==> src/rtl/enemy_scheduler_pkg.sv <==
// Shared types and constants for the enemy slot scheduler.
// Holds the 37-bit slot record layout, FSM state encoding and per-type tables.
// No logic here; imported by the scheduler and its free-slot search.
package enemy_scheduler_pkg;

  // Record layout: {exist, y, x, hp, type, spd_cnt}
  localparam int ENEMY_W   = 37;
  localparam int EXIST_BIT = 36;
  localparam int Y_LSB     = 24;
  localparam int X_LSB     = 12;
  localparam int HP_LSB    = 5;
  localparam int TYPE_LSB  = 2;
  localparam int SPD_LSB   = 0;

  // Slot index width is fixed by the 3-bit hit_idx / rd_idx ports
  localparam int IDX_W = 3;

  typedef struct packed {
    logic        exist;
    logic [11:0] y;
    logic [11:0] x;
    logic [6:0]  hp;
    logic [2:0]  etype;
    logic [1:0]  spd_cnt;
  } enemy_t;

  typedef enum logic [1:0] {
    IDLE  = 2'd0,
    SWEEP = 2'd1,
    ALLOC = 2'd2
  } state_t;

  // Pixels moved per step, indexed by enemy type
  localparam logic [3:0] STEP [8] = '{4'd1, 4'd8, 4'd2, 4'd3, 4'd4, 4'd5, 4'd6, 4'd7};

  // Starting hit points, indexed by enemy type
  localparam logic [6:0] HP_INIT [8] = '{7'd10, 7'd20, 7'd30, 7'd40, 7'd50, 7'd60, 7'd80, 7'd100};

endpackage

==> src/rtl/enemy_scheduler_free_slot_finder.sv <==
// Lowest-index free slot search over the slot exist vector.
// Purely combinational, zero latency.
// No handshake; found=0 means every slot is occupied.
module free_slot_finder
  import enemy_scheduler_pkg::*;
#(
  parameter int N_SLOT = 8
) (
  input  logic [N_SLOT-1:0] exist,
  output logic [IDX_W-1:0]  idx,
  output logic              found
);

  // Scan from the top down so the lowest free index is the last one written
  always_comb begin
    idx   = '0;
    found = 1'b0;
    for (int i = N_SLOT - 1; i >= 0; i--) begin
      if (!exist[i]) begin
        idx   = IDX_W'(i);
        found = 1'b1;
      end
    end
  end

endmodule

==> src/rtl/enemy_scheduler.sv <==
// Enemy slot table with hit, per-frame movement sweep and spawn allocation.
// Hit: 1 cycle in IDLE; sweep: N_SLOT cycles; spawn: 1 ALLOC cycle; acks registered.
// Requesters hold req until ack; requests stall while a sweep or alloc is running.
module enemy_scheduler
  import enemy_scheduler_pkg::*;
#(
  parameter int          N_SLOT  = 8,
  parameter logic [11:0] X_SPAWN = 12'd600
) (
  input  logic               clk,
  input  logic               rst,
  input  logic               frame_tick,
  input  logic               clear_all,
  input  logic               spawn_req,
  input  logic [2:0]         spawn_type,
  input  logic [11:0]        spawn_y,
  output logic               spawn_ack,
  output logic               spawn_ok,
  input  logic               hit_req,
  input  logic [2:0]         hit_idx,
  input  logic [6:0]         hit_dmg,
  output logic               hit_ack,
  input  logic [2:0]         rd_idx,
  output logic [ENEMY_W-1:0] rd_data,
  output logic               kill_pulse,
  output logic               base_pulse,
  output logic [3:0]         enemy_count,
  output logic               busy,
  output logic               overrun
);

  localparam logic [IDX_W-1:0] LAST_IDX = IDX_W'(N_SLOT - 1);

  enemy_t            slots [N_SLOT];
  logic [N_SLOT-1:0] exist_vec;
  logic [3:0]        live_cnt;
  logic [IDX_W-1:0]  free_idx;
  logic              free_found;
  state_t            state;
  logic [IDX_W-1:0]  sweep_idx;
  logic              pending;
  enemy_t            sw_new;
  logic              sw_base;
  logic              sweep_last;

  assign busy       = (state != IDLE);
  assign sweep_last = (state == SWEEP) && (sweep_idx == LAST_IDX);

  // Occupancy vector and live-enemy population
  always_comb begin
    exist_vec = '0;
    live_cnt  = '0;
    for (int i = 0; i < N_SLOT; i++) begin
      exist_vec[i] = slots[i].exist;
      live_cnt     = live_cnt + 4'(slots[i].exist);
    end
  end

  free_slot_finder #(.N_SLOT(N_SLOT)) u_finder (
    .exist (exist_vec),
    .idx   (free_idx),
    .found (free_found)
  );

  // Next record for the slot being swept: speed counter, movement, base arrival
  always_comb begin
    sw_new  = slots[sweep_idx];
    sw_base = 1'b0;
    if (slots[sweep_idx].exist) begin
      sw_new.spd_cnt = slots[sweep_idx].spd_cnt + 2'd1;
      if (slots[sweep_idx].spd_cnt == 2'd3) begin
        if (slots[sweep_idx].x <= {8'd0, STEP[slots[sweep_idx].etype]}) begin
          sw_new.x     = '0;
          sw_new.exist = 1'b0;
          sw_base      = 1'b1;
        end else begin
          sw_new.x = slots[sweep_idx].x - {8'd0, STEP[slots[sweep_idx].etype]};
        end
      end
    end
  end

  // Control FSM, slot table (one write per cycle) and registered outputs
  always_ff @(posedge clk) begin
    if (rst) begin
      state       <= IDLE;
      sweep_idx   <= '0;
      pending     <= 1'b0;
      overrun     <= 1'b0;
      spawn_ack   <= 1'b0;
      spawn_ok    <= 1'b0;
      hit_ack     <= 1'b0;
      kill_pulse  <= 1'b0;
      base_pulse  <= 1'b0;
      enemy_count <= '0;
      rd_data     <= '0;
      for (int i = 0; i < N_SLOT; i++) slots[i] <= '0;
    end else begin
      spawn_ack   <= 1'b0;
      spawn_ok    <= 1'b0;
      hit_ack     <= 1'b0;
      kill_pulse  <= 1'b0;
      base_pulse  <= 1'b0;
      enemy_count <= live_cnt;
      rd_data     <= slots[rd_idx];
      if (clear_all) begin
        // Scene change: wipe everything, abandon any sweep or allocation
        for (int i = 0; i < N_SLOT; i++) slots[i] <= '0;
        pending   <= 1'b0;
        state     <= IDLE;
        sweep_idx <= '0;
      end else begin
        case (state)
          IDLE: begin
            // The ack guard stops a still-held request from being served twice
            if (hit_req && !hit_ack) begin
              hit_ack <= 1'b1;
              if (slots[hit_idx].exist) begin
                if (hit_dmg >= slots[hit_idx].hp) begin
                  slots[hit_idx].exist <= 1'b0;
                  kill_pulse           <= 1'b1;
                end else begin
                  slots[hit_idx].hp <= slots[hit_idx].hp - hit_dmg;
                end
              end
            end else if (pending) begin
              state     <= SWEEP;
              sweep_idx <= '0;
            end else if (spawn_req && !spawn_ack) begin
              state <= ALLOC;
            end
          end
          SWEEP: begin
            slots[sweep_idx] <= sw_new;
            base_pulse       <= sw_base;
            if (sweep_idx == LAST_IDX) begin
              state   <= IDLE;
              pending <= 1'b0;
            end else begin
              sweep_idx <= sweep_idx + 1'b1;
            end
          end
          ALLOC: begin
            spawn_ack <= 1'b1;
            spawn_ok  <= free_found;
            if (free_found) begin
              slots[free_idx].exist   <= 1'b1;
              slots[free_idx].y       <= spawn_y;
              slots[free_idx].x       <= X_SPAWN;
              slots[free_idx].hp      <= HP_INIT[spawn_type];
              slots[free_idx].etype   <= spawn_type;
              slots[free_idx].spd_cnt <= 2'b00;
            end
            state <= IDLE;
          end
          default: state <= IDLE;
        endcase
        // A tick landing on the last sweep cycle starts a fresh frame, not an overrun
        if (frame_tick) begin
          if (pending && !sweep_last) overrun <= 1'b1;
          else                        pending <= 1'b1;
        end
      end
    end
  end

endmodule

==> config.mk <==
export PLATFORM = ihp-sg13g2
export DESIGN_NAME = enemy_scheduler
export DESIGN_NICKNAME = d
export VERILOG_FILES = /design/src/rtl/enemy_scheduler_pkg.sv /design/src/rtl/enemy_scheduler_free_slot_finder.sv /design/src/rtl/enemy_scheduler.sv
export SDC_FILE = /design/constraint.sdc
export NUM_CORES = 1
export LEC_CHECK = 0
export ABC_AREA = 1
export BUFFER_PORTS_ARGS = -buffer_cell sg13g2_buf_4
export CAP_MARGIN = 20
export CORE_ASPECT_RATIO = 2
export CORE_UTILIZATION = 65
export CTS_CLUSTER_SIZE = 5
export DETAILED_ROUTE_END_ITERATION = 16
export MAX_ROUTING_LAYER = Metal4
export PLACE_DENSITY = 0.86
export SLEW_MARGIN = 20
export SYNTH_ARGS = -nofsm -noshare
export SYNTH_HDL_FRONTEND = slang
export SYNTH_SLANG_ARGS = --single-unit
==> constraint.sdc <==
create_clock -name clk -period 6.15 [get_ports clk]
set_clock_uncertainty 0.1 [all_clocks]
set_input_delay 1.23 -clock clk [delete_from_list [all_inputs] [get_ports clk]]
set_output_delay 1.23 -clock clk [all_outputs]
set_load 0.01 [all_outputs]
==> impl_metrics.prom, run 1 <==
# TYPE chip_impl_metric gauge
chip_impl_info{name="outcome",value="finished, violations left"} 1
chip_impl_info{name="failed_checks",value="max-fanout violations"} 1
chip_impl_metric{name="vdd_drop_max",unit="mV"} 4.296
chip_impl_metric{name="grt.total_usage",unit="%"} 23.18
chip_impl_metric{name="ys_warn_count",unit=""} 1
chip_impl_metric{name="clkSlewWorstSetupHoldPaths",unit="ns"} 0.02
chip_impl_metric{name="routed_wire_length_per_instance",unit="um"} 29.14
chip_impl_info{name="critical_path_class",value="flop to flop"} 1
chip_impl_metric{name="fin_setup_tns",unit="ns"} 0
chip_impl_info{name="worst_r2r_endpoint",value="slots[3][20]$_SDFFCE_PN0P_"} 1
chip_impl_metric{name="pins_over_their_fanout_limit",unit=""} 1
chip_impl_metric{name="via_per_inst",unit=""} 6.865
chip_impl_metric{name="synth.ff_latch_count",unit=""} 352
chip_impl_metric{name="die_height",unit="um"} 386.3
chip_impl_metric{name="grt_max_degree",unit=""} 17
chip_impl_info{name="layout_commonest_cell",value="nand2_1"} 1
chip_impl_info{name="whs_endpoint",value="slots[6][12]$_SDFFCE_PN0P_"} 1
chip_impl_metric{name="cts.path.max_buffers",unit=""} 3
chip_impl_metric{name="number_of_routed_nets_with_antenna_violations",unit=""} 0
chip_impl_metric{name="first_pass_grt_wire_length",unit="um"} 156200
chip_impl_metric{name="fill_cells",unit=""} 2605
chip_impl_metric{name="setup_viol_count_final",unit=""} 0
chip_impl_metric{name="netlist_area",unit="um2"} 40110
chip_impl_metric{name="cts-htree-levels",unit=""} 4
chip_impl_info{name="yosysTopAreaCell",value="dfrbpq_1"} 1
chip_impl_metric{name="post-route-min-period",unit="ns"} 3.970
chip_impl_metric{name="drt_wl_total",unit="um"} 104200
chip_impl_metric{name="ios",unit=""} 82
chip_impl_metric{name="slew_headroom",unit="%"} 69.68
chip_impl_metric{name="crit_path_max_fanout",unit=""} 8
chip_impl_metric{name="synth_cell_type_count",unit=""} 32
chip_impl_metric{name="post_cts.resized_instances",unit=""} 0
chip_impl_metric{name="final_max_slew_viol_count",unit=""} 0
chip_impl_metric{name="min_path_cells",unit=""} 2
chip_impl_metric{name="io_buffer_count",unit=""} 81
chip_impl_metric{name="syn_area_per_cell",unit="um2"} 13.27
chip_impl_info{name="kind_of_path_behind_the_tightest_hold_check",value="flop to flop"} 1
chip_impl_metric{name="design_power_total",unit="W"} 0.006594
chip_impl_metric{name="max-cap-violations",unit=""} 0
chip_impl_metric{name="via_count",unit=""} 24540
chip_impl_metric{name="crit_required",unit="ns"} 6.24
chip_impl_info{name="cts_root_buffer",value="buf_16"} 1
chip_impl_metric{name="place_hpwl",unit="um"} 77320
chip_impl_metric{name="worstMarginPinSlew",unit="ns"} 0.7603
chip_impl_metric{name="numClockSinks",unit=""} 352
chip_impl_info{name="min_from",value="slots[6][12]$_SDFFCE_PN0P_"} 1
chip_impl_metric{name="detailedRoute.firstIterationViolations",unit=""} 2676
chip_impl_metric{name="final_min_period_over_clock_period",unit="%"} 64.55
chip_impl_metric{name="rr_worst_depth",unit=""} 19
chip_impl_info{name="cts_tree",value="built"} 1
chip_impl_metric{name="holdBufCountCts",unit=""} 0
chip_impl_metric{name="drc_viols",unit=""} 0
chip_impl_info{name="most_frequent_cells_in_the_layout",value="nand2_1, nand3_1, dfrbpq_1, tiehi, buf_1"} 1
chip_impl_metric{name="max_clock_freq",unit="GHz"} 0.2519
chip_impl_metric{name="worst_ep_arrival_time",unit="ns"} 4.06
chip_impl_info{name="ys_dominant_reg_cell",value="dfrbpq_1"} 1
chip_impl_metric{name="cts_setup_buffers",unit=""} 0
chip_impl_metric{name="area_delta_synth_final",unit="%"} 18.26
chip_impl_metric{name="finalHoldViolations",unit=""} 0
chip_impl_metric{name="timing.reg2reg.setup_slack",unit="ns"} 2.18
chip_impl_metric{name="dieArea",unit="um2"} 81380
chip_impl_metric{name="initial_util",unit="%"} 65.84
chip_impl_metric{name="cts_buffers",unit=""} 88
chip_impl_metric{name="antenna_diode_count",unit=""} 0
chip_impl_info{name="grt_setup_unrepaired",value="false"} 1
chip_impl_metric{name="tapcell.inserted",unit=""} 0
chip_impl_metric{name="drt_pre_antenna_iters",unit=""} 5
chip_impl_info{name="synth.area.top_cells",value="dfrbpq_1, nand2_1, nand3_1, a21oi_1, o21ai_1"} 1
chip_impl_metric{name="post_route_cells_drive_above_1_share",unit="%"} 7.301
chip_impl_info{name="setup.worst_path.start_class",value="flop"} 1
chip_impl_metric{name="postSynthCellCount",unit=""} 3023
chip_impl_metric{name="synth_top_area_share",unit="%"} 42.99
chip_impl_info{name="worstSetupEndpointType",value="flop"} 1
chip_impl_metric{name="power.density_cell_area",unit="nW/um2"} 139.0
chip_impl_metric{name="ff_latch_area",unit="um2"} 17240
chip_impl_metric{name="synth-seq-area-share",unit="%"} 42.99
chip_impl_metric{name="gpl.final_weighted_congestion",unit=""} 0.6640
chip_impl_metric{name="vias_in_the_first_global_route",unit=""} 21470
chip_impl_metric{name="core-area",unit="um2"} 60930
chip_impl_metric{name="antenna_violations_before_repair",unit=""} 0
chip_impl_metric{name="chipWidth",unit="um"} 210.7
chip_impl_metric{name="nets",unit=""} 3601
chip_impl_metric{name="worstSkewPairLatency",unit="ns"} 0.33
chip_impl_metric{name="std_cell_rows",unit=""} 92
chip_impl_metric{name="combined_area_of_the_multi_input_logic_cells",unit="um2"} 18430
chip_impl_metric{name="globalRouteOverflowTotal",unit=""} 0
chip_impl_metric{name="static-leakage-power",unit="nW"} 1159
## stage by stage
stage	area, um2	worst slack [ns]	hold WS, ns	util (%)	instances
after floorplan	42660	3.190	0.1685	-	3374
after global placement	43010	2.279	0.1807	70.60	3477
after detailed placement	43010	2.181	0.1833	70.60	3477
after CTS	47440	2.288	0.1897	77.86	3575
after global routing	47440	1.960	0.2035	77.86	3575
final	47440	2.180	0.1881	77.86	3575
## state kept, by name (all words and copies together), names as in the netlist, 2 cells and up, named ones only
| signal | cells |
|---|---|
| sweep_idx | 3 |
| slots | 296 |
| rd_data | 37 |
| state | 2 |
| enemy_count | 4 |
## cells in the mapped netlist, types with 31 or more instances
cell,count
buf_4,47
o21ai_1,299
a21oi_1,303
a22oi_1,56
a221oi_1,38
dfrbpq_1,352
nand2_2,47
nor2_1,43
buf_2,54
nand2b_1,48
buf_1,150
nand3_1,397
inv_1,216
nand2_1,838
buf_8,31
## power breakdown
group | total [W] | internal (W) | switching [W]
Sequential | 0.00313 | 0.00312 | 0.00000420
Combinational | 0.000270 | 0.0000733 | 0.000196
Clock | 0.00320 | 0.00229 | 0.000902
Total | 0.00659 | 0.00549 | 0.00110
## cell type report
type / count / area share, %
clock buffer: 98 / 9.325
inverter: 241 / 2.953
multi-input combinational: 2146 / 38.84
sequential: 352 / 36.35
tie: 352 / 5.385
timing repair buffer: 386 / 7.145
## worst max-delay path by stage
stage	start	to
2_1_floorplan	hit_idx[2]	slots[2][10]$_SDFFCE_PN0P_
3_3_place_gp	rst	slots[3][26]$_SDFFCE_PN0P_
3_5_place_dp	hit_idx[2]	slots[7][6]$_SDFFCE_PN0P_
4_1_cts	flop	slots[3][20]$_SDFFCE_PN0P_
5_1_grt	flop	slots[3][20]$_SDFFCE_PN0P_
6_report	flop	slots[3][20]$_SDFFCE_PN0P_
## cell families after synthesis
family	after synthesis	synth area share, %
multiplexers	2	0.09047
AO/OA/AOI/OAI	705	16.79
AND/OR/NAND/NOR	1427	28.61
flip-flops	352	42.99
buffers and inverters	524	11.06
other	1	0.01809
XOR/XNOR	12	0.4342
## critical path, cell delays in order (launching register included)
cell	delay [ns]
dfrbpq_1	0.28
buf_1	0.18
buf_1	0.22
buf_1	0.21
buf_1	0.19
buf_1	0.23
buf_1	0.20
buf_1	0.19
buf_1	0.21
a21oi_1	0.12
a22oi_1	0.12
a22oi_1	0.19
nor4_1	0.40
nand2_1	0.17
and2_1	0.15
buf_1	0.17
nand2_1	0.06
nand2_1	0.26
nand2_1	0.10
nand2_1	0.07
## routing by layer
layer   GRT usage (%)  up-vias  share of wire [%]  wire length [um]
Metal1              -    11040                  -                 -
Metal2          46.59    10920                 47             48660
Metal3          19.13     2585                 34             35100
Metal4          5.025        0                 20             20410
Metal5              -        -                  0                 0
Power figures use the tool's default switching activity.
==> run 2, diff against run 1 <==
- ABC_AREA: 1 -> 0
- CORE_UTILIZATION: 65 -> 56
- PLACE_DENSITY: 0.86 -> 0.78
- clock period: 6.15 -> 3.2 ns (I/O delays scaled with it)
==> run 2 against run 1 <==
The run still ends with max-fanout violations unresolved. Non-clock buffer count down 30. Sequential power up 91%. Core utilization down 9.4 points. Design area down 2.2%. Area after synthesis down 4.0%. Clock power up 91%. Sequential cell count unchanged. Wire length down 16%. Via count down 26%. Largest cell class unchanged. Highest routed layer unchanged.
==> impl_metrics.prom, run 2 <==
# TYPE chip_impl_metric gauge
chip_impl_info{name="outcome",value="finished, violations left"} 1
chip_impl_info{name="failed_checks",value="max-fanout violations"} 1
chip_impl_metric{name="power.density_cell_area",unit="nW/um2"} 270.5
chip_impl_metric{name="cts-htree-levels",unit=""} 4
chip_impl_info{name="kind_of_path_behind_the_tightest_hold_check",value="flop to flop"} 1
chip_impl_metric{name="synth_top_area_share",unit="%"} 44.76
chip_impl_metric{name="post_cts.resized_instances",unit=""} 0
chip_impl_metric{name="design_power_total",unit="W"} 0.01255
chip_impl_metric{name="rr_worst_depth",unit=""} 11
chip_impl_metric{name="detailedRoute.firstIterationViolations",unit=""} 1820
chip_impl_metric{name="setup_ws",unit="ns"} 0.2542
chip_impl_metric{name="detailed_place.area",unit="um2"} 41970
chip_impl_metric{name="cts_buffers",unit=""} 88
chip_impl_metric{name="core-area",unit="um2"} 67760
chip_impl_metric{name="numClockSinks",unit=""} 352
chip_impl_metric{name="post_route_cells_drive_above_1_share",unit="%"} 8.445
chip_impl_metric{name="netlist_area",unit="um2"} 38530
chip_impl_metric{name="gpl.final_weighted_congestion",unit=""} 0.6772
chip_impl_metric{name="via_count",unit=""} 18190
chip_impl_metric{name="postSynthCellCount",unit=""} 2007
chip_impl_metric{name="grt_max_degree",unit=""} 17
chip_impl_metric{name="nets",unit=""} 2572
chip_impl_metric{name="fin_setup_tns",unit="ns"} 0
chip_impl_metric{name="syn_area_per_cell",unit="um2"} 19.20
chip_impl_metric{name="synth.ff_latch_count",unit=""} 352
chip_impl_metric{name="min_path_cells",unit=""} 2
chip_impl_metric{name="max_clock_freq",unit="GHz"} 0.3395
chip_impl_metric{name="crit_required",unit="ns"} 3.28
chip_impl_info{name="setup.worst_path.start_class",value="flop"} 1
chip_impl_metric{name="largest_register_ffs",unit=""} 296
chip_impl_info{name="whs_endpoint",value="slots[6][36]$_SDFFCE_PN0P_"} 1
chip_impl_metric{name="final_min_period_over_clock_period",unit="%"} 92.06
chip_impl_info{name="critical_path_class",value="flop to flop"} 1
chip_impl_metric{name="tapcell.inserted",unit=""} 0
chip_impl_info{name="synth.area.top_cells",value="dfrbpq_1, mux4_1, mux2_1, o21ai_1, nand3_1"} 1
chip_impl_metric{name="preCtsSetupSlack",unit="ns"} 0.1259
chip_impl_metric{name="worst_ep_arrival_time",unit="ns"} 3.02
chip_impl_metric{name="chipWidth",unit="um"} 220.5
chip_impl_metric{name="post-route-min-period",unit="ns"} 2.946
chip_impl_metric{name="vias_in_the_first_global_route",unit=""} 17200
chip_impl_metric{name="die_height",unit="um"} 406.0
chip_impl_info{name="cts_tree",value="built"} 1
chip_impl_metric{name="cts_setup_buffers",unit=""} 0
chip_impl_metric{name="holdBufCountCts",unit=""} 0
chip_impl_info{name="grt_setup_unrepaired",value="false"} 1
chip_impl_info{name="regMostFlops",value="slots"} 1
chip_impl_info{name="critPathLaunch",value="slots[5][36]$_SDFFCE_PN0P_"} 1
chip_impl_metric{name="final_max_slew_viol_count",unit=""} 0
chip_impl_info{name="ys_dominant_reg_cell",value="dfrbpq_1"} 1
chip_impl_metric{name="area_delta_synth_final",unit="%"} 20.41
chip_impl_metric{name="crit_path_max_fanout",unit=""} 8
chip_impl_metric{name="drt_wl_total",unit="um"} 87990
chip_impl_info{name="worst_r2r_endpoint",value="slots[4][34]$_SDFFCE_PN0P_"} 1
chip_impl_metric{name="final_area",unit="um2"} 46390
chip_impl_metric{name="dieArea",unit="um2"} 89500
chip_impl_metric{name="std_cell_rows",unit=""} 97
chip_impl_metric{name="ios",unit=""} 82
chip_impl_metric{name="static-leakage-power",unit="nW"} 1676
chip_impl_info{name="rr_startpoint",value="slots[5][36]$_SDFFCE_PN0P_"} 1
chip_impl_info{name="worstSetupEndpointType",value="flop"} 1
chip_impl_info{name="min_from",value="slots[6][36]$_SDFFCE_PN0P_"} 1
chip_impl_metric{name="grt.total_usage",unit="%"} 17.74
chip_impl_metric{name="fill_cells",unit=""} 2965
chip_impl_metric{name="antenna_violations_before_repair",unit=""} 0
chip_impl_metric{name="synth_cell_type_count",unit=""} 36
chip_impl_info{name="cts_root_buffer",value="buf_16"} 1
chip_impl_metric{name="cts.path.max_buffers",unit=""} 3
chip_impl_metric{name="io_buffer_count",unit=""} 81
chip_impl_metric{name="place_hpwl",unit="um"} 66990
chip_impl_metric{name="routed_wire_length_per_instance",unit="um"} 34.56
chip_impl_metric{name="synth-seq-area-share",unit="%"} 44.76
chip_impl_metric{name="initial_util",unit="%"} 56.86
chip_impl_metric{name="worstSkewPairLatency",unit="ns"} 0.32
chip_impl_info{name="reg.largest.list",value="slots x296, rd_data x37, enemy_count x4"} 1
chip_impl_metric{name="vdd_drop_max",unit="mV"} 4.959
chip_impl_metric{name="setup_viol_count_final",unit=""} 0
chip_impl_metric{name="max-cap-violations",unit=""} 0
chip_impl_info{name="yosysMostFrequentCell",value="dfrbpq_1"} 1
chip_impl_metric{name="antenna_diode_count",unit=""} 0
chip_impl_metric{name="globalRouteOverflowTotal",unit=""} 0
chip_impl_metric{name="finalHoldViolations",unit=""} 0
chip_impl_metric{name="ys_warn_count",unit=""} 1
chip_impl_metric{name="first_pass_grt_wire_length",unit="um"} 132500
chip_impl_metric{name="pins_over_their_fanout_limit",unit=""} 1
chip_impl_metric{name="worstMarginPinSlew",unit="ns"} 0.7080
chip_impl_metric{name="fin_hold_ws",unit="ns"} 0.1890
chip_impl_info{name="yosysTopAreaCell",value="dfrbpq_1"} 1
chip_impl_metric{name="clkSlewWorstSetupHoldPaths",unit="ns"} 0.02
chip_impl_metric{name="via_per_inst",unit=""} 7.143
chip_impl_metric{name="number_of_routed_nets_with_antenna_violations",unit=""} 0
chip_impl_info{name="most_frequent_cells_in_the_layout",value="dfrbpq_1, tiehi, buf_1"} 1
chip_impl_info{name="synth_top_cells_by_count",value="dfrbpq_1, o21ai_1, nand3_1"} 1
chip_impl_metric{name="drt_pre_antenna_iters",unit=""} 5
chip_impl_metric{name="drc_viols",unit=""} 0
chip_impl_metric{name="timing.reg2reg.setup_slack",unit="ns"} 0.25
chip_impl_metric{name="slew_headroom",unit="%"} 71.76
run 2: area by class of cell:
class / count / area, um2 / share of cell area [%]
repair buffers: 356 / 3344 / 7.208
clock buffers: 98 / 4424 / 9.535
flip-flops and latches: 352 / 17240 / 37.17
multi-input cells: 1360 / 18670 / 40.25
inverters: 28 / 154.2 / 0.3324
tie cells: 352 / 2555 / 5.507
run 2: power by group:
group          switching (W)  internal [W]
Clock                0.00171       0.00441
Combinational       0.000253      0.000199
Sequential        0.00000360       0.00597
Total                0.00197        0.0106
run 2: logic make-up after synthesis:
group | count (synthesis) | synth area share (%)
AOI/OAI and AO/OA | 382 | 9.449
xor gates and xnor gates | 29 | 1.093
buffers and inverters | 294 | 6.763
DFF | 352 | 44.76
muxes | 314 | 23.08
other | 1 | 0.01884
and+or+nand+nor | 635 | 14.84
run 2: worst max-delay path by stage:
stage | end | slack [ns] | cells past startpoint
final | slots[4][34]$_SDFFCE_PN0P_ | 0.25 | 11
after global routing | slots[0][34]$_SDFFCE_PN0P_ | 0.06 | 11
after CTS | slots[0][34]$_SDFFCE_PN0P_ | 0.31 | 11
after detailed placement | slots[5][8]$_SDFFCE_PN0P_ | 0.13 | 12
after global placement | slots[5][10]$_SDFFCE_PN0P_ | 0.20 | 11
after floorplan | slots[1][6]$_SDFFCE_PN0P_ | 0.65 | 15
run 2: critical path, cell delays in order (launching register included):
cell and delay, ns:
dfrbpq_1 0.26, xnor2_1 0.14, xnor2_1 0.13, xnor2_1 0.26
nand4_1 0.45, buf_1 0.21, nand2_1 0.10, inv_2 0.10
buf_1 0.23, buf_1 0.25, a22oi_1 0.44, o21ai_1 0.15
run 2: layer usage:
metal / GRT usage, % / share of wire (%) / wire, um / up-vias
Metal4: 2.778 / 13 / 11150 / 0
Metal1: - / - / - / 8464
Metal5: - / 0 / 0 / -
Metal2: 36.33 / 54 / 47810 / 8429
Metal3: 14.83 / 33 / 29030 / 1292
run 2: per-stage QoR:
stage | util (%) | std cells
2_1_floorplan | - | 2358
3_3_place_gp | 61.94 | 2448
3_5_place_dp | 61.94 | 2448
4_1_cts | 68.47 | 2546
5_1_grt | 68.47 | 2546
6_report | 68.47 | 2546
==> run 3, diff against run 2 <==
- CORE_ASPECT_RATIO: 2 -> 1.2
- PLACE_DENSITY: 0.78 -> 0.85
==> run 3 against run 2 <==
The flow still finishes with violations (max-fanout violations). Largest power group unchanged. Non-clock buffer count down 11. Sequential power is essentially flat. Count of clock-buffer cells in the layout unchanged. Maximum frequency rose by 0.92%. Total power barely moved. First-iteration DRC count is 24% lower. Critical path depth is the same. Sequential cell count stayed put. Via count down 1.3%.
==> impl_metrics.prom, run 3 (synthesis gave the netlist of run 2 again) <==
# TYPE chip_impl_metric gauge
chip_impl_metric{name="static-leakage-power",unit="nW"} 1708
chip_impl_metric{name="design_power_total",unit="W"} 0.01255
chip_impl_info{name="kind_of_path_behind_the_tightest_hold_check",value="flop to flop"} 1
chip_impl_metric{name="vias_in_the_first_global_route",unit=""} 17320
chip_impl_metric{name="initial_util",unit="%"} 56.85
chip_impl_metric{name="ios",unit=""} 82
chip_impl_metric{name="detailedRoute.firstIterationViolations",unit=""} 1388
chip_impl_metric{name="final_min_period_over_clock_period",unit="%"} 91.22
chip_impl_metric{name="chipWidth",unit="um"} 274.4
chip_impl_metric{name="finalHoldViolations",unit=""} 0
chip_impl_info{name="whs_endpoint",value="state[1]$_SDFFE_PP0P_"} 1
chip_impl_metric{name="worst_ep_arrival_time",unit="ns"} 2.99
chip_impl_metric{name="grt_max_degree",unit=""} 17
chip_impl_metric{name="max-cap-violations",unit=""} 0
chip_impl_metric{name="drt_wl_total",unit="um"} 85020
chip_impl_metric{name="fin_setup_tns",unit="ns"} 0
chip_impl_metric{name="timing.reg2reg.setup_slack",unit="ns"} 0.28
chip_impl_metric{name="antenna_violations_before_repair",unit=""} 0
chip_impl_metric{name="via_per_inst",unit=""} 7.077
chip_impl_info{name="critical_path_class",value="flop to flop"} 1
chip_impl_metric{name="post_route_cells_drive_above_1_share",unit="%"} 8.481
chip_impl_metric{name="grt.total_usage",unit="%"} 17.34
chip_impl_metric{name="nets",unit=""} 2561
chip_impl_metric{name="cts.path.max_buffers",unit=""} 3
chip_impl_metric{name="cts-htree-levels",unit=""} 4
chip_impl_metric{name="drt_pre_antenna_iters",unit=""} 5
chip_impl_info{name="worstSetupEndpointType",value="flop"} 1
chip_impl_metric{name="setup_viol_count_final",unit=""} 0
chip_impl_info{name="grt_setup_unrepaired",value="false"} 1
chip_impl_metric{name="dieArea",unit="um2"} 88460
chip_impl_info{name="regMostFlops",value="slots"} 1
chip_impl_metric{name="gpl.final_weighted_congestion",unit=""} 0.6228
chip_impl_metric{name="crit_required",unit="ns"} 3.27
chip_impl_metric{name="post-route-min-period",unit="ns"} 2.919
chip_impl_info{name="most_frequent_cells_in_the_layout",value="dfrbpq_1, tiehi, o21ai_1, buf_1, nand3_1"} 1
chip_impl_metric{name="drc_viols",unit=""} 0
chip_impl_info{name="outcome",value="finished, violations left"} 1
chip_impl_metric{name="rr_worst_depth",unit=""} 11
chip_impl_metric{name="number_of_routed_nets_with_antenna_violations",unit=""} 0
chip_impl_metric{name="max_clock_freq",unit="GHz"} 0.3426
chip_impl_metric{name="cts_buffers",unit=""} 88
chip_impl_metric{name="core-area",unit="um2"} 67770
chip_impl_metric{name="worstMarginPinSlew",unit="ns"} 0.6843
chip_impl_metric{name="routed_wire_length_per_instance",unit="um"} 33.54
chip_impl_metric{name="vdd_drop_max",unit="mV"} 4.259
chip_impl_metric{name="clkSlewWorstSetupHoldPaths",unit="ns"} 0.02
chip_impl_metric{name="area_delta_synth_final",unit="%"} 20.03
chip_impl_info{name="worst_r2r_endpoint",value="slots[1][36]$_SDFFCE_PN0P_"} 1
chip_impl_metric{name="power.density_cell_area",unit="nW/um2"} 271.3
chip_impl_metric{name="antenna_diode_count",unit=""} 0
chip_impl_metric{name="slew_headroom",unit="%"} 72.71
chip_impl_info{name="reg.largest.list",value="slots x296, rd_data x37, enemy_count x4"} 1
chip_impl_info{name="min_from",value="pending$_SDFF_PP0_"} 1
chip_impl_info{name="failed_checks",value="max-fanout violations"} 1
chip_impl_metric{name="worstSkewPairLatency",unit="ns"} 0.32
chip_impl_metric{name="first_pass_grt_wire_length",unit="um"} 130400
chip_impl_info{name="cts_root_buffer",value="buf_16"} 1
chip_impl_metric{name="tapcell.inserted",unit=""} 0
chip_impl_metric{name="globalRouteOverflowTotal",unit=""} 0
chip_impl_metric{name="place_hpwl",unit="um"} 60690
chip_impl_metric{name="die_height",unit="um"} 322.3
chip_impl_metric{name="min_path_cells",unit=""} 1
chip_impl_metric{name="crit_path_max_fanout",unit=""} 8
chip_impl_metric{name="std_cell_rows",unit=""} 75
chip_impl_metric{name="pins_over_their_fanout_limit",unit=""} 1
chip_impl_metric{name="largest_register_ffs",unit=""} 296
chip_impl_metric{name="io_buffer_count",unit=""} 81
chip_impl_metric{name="fill_cells",unit=""} 2844
chip_impl_metric{name="final_max_slew_viol_count",unit=""} 0
chip_impl_info{name="setup.worst_path.start_class",value="flop"} 1
chip_impl_metric{name="numClockSinks",unit=""} 352
chip_impl_info{name="cts_tree",value="built"} 1
chip_impl_metric{name="via_count",unit=""} 17940
run 3: cell types whose count changed in the layout (fill, tap and decap cells not counted), sizes merged:
cell / delta
buf: -11
run 3: critical path, cell delays in order (launching register included):
cell	delay, ns
dfrbpq_1	0.24
buf_2	0.23
buf_2	0.27
buf_1	0.32
mux4_1	0.31
mux2_1	0.14
nor3_1	0.13
nand2_1	0.18
buf_1	0.15
or3_1	0.16
a21oi_1	0.36
o21ai_1	0.17
run 3: how the worst max path moves through the flow:
| stage | startpoint | end |
|---|---|---|
| after floorplan | hit_idx[0] | slots[1][6]$_SDFFCE_PN0P_ |
| after global placement | hit_idx[0] | slots[4][6]$_SDFFCE_PN0P_ |
| after detailed placement | hit_idx[0] | slots[7][6]$_SDFFCE_PN0P_ |
| after CTS | flop | slots[7][22]$_SDFFCE_PN0P_ |
| after global routing | flop | slots[4][20]$_SDFFCE_PN0P_ |
| final | flop | slots[1][36]$_SDFFCE_PN0P_ |
run 3: layout make-up:
type | count | area [um2] | share of cell area (%)
clock buffer | 98 | 4424 | 9.565
inverter | 28 | 154.2 | 0.3335
multi-input combinational | 1360 | 18670 | 40.38
sequential | 352 | 17240 | 37.29
tie | 352 | 2555 | 5.524
timing repair buffer | 345 | 3197 | 6.913
run 3: what timing repair did:
item                       in CTS  in global routing
hold buffers                    0                  0
resized for setup               0                  0
setup endpoints to repair       0                 52
setup buffers                   0                  3
hold endpoints to repair        0                  0
run 3: power breakdown:
group          internal (W)  switching, W  total [W]
sequential          0.00597    0.00000390    0.00598
clock               0.00441       0.00171    0.00612
combinational      0.000197      0.000251   0.000449
total                0.0106       0.00197     0.0125
run 3: through the flow:
stage	std cells	hold WS (ns)	utilization [%]	instance area (um2)	worst slack, ns
2_1_floorplan	2358	0.1661	-	41080	0.6450
3_3_place_gp	2434	0.1830	61.66	41790	0.2174
3_5_place_dp	2434	0.1912	61.66	41790	0.1056
4_1_cts	2532	0.1971	68.19	46210	0.1786
5_1_grt	2535	0.2118	68.24	46250	0.05702
6_report	2535	0.1988	68.24	46250	0.2810
run 3: per-layer routing:
metal | global-route usage, % | wire length, um | vias up
Metal1 | - | - | 8428
Metal2 | 34.96 | 45960 | 8513
Metal4 | 1.198 | 7098 | 0
Metal5 | - | 0 | -
Metal3 | 16.21 | 31970 | 999
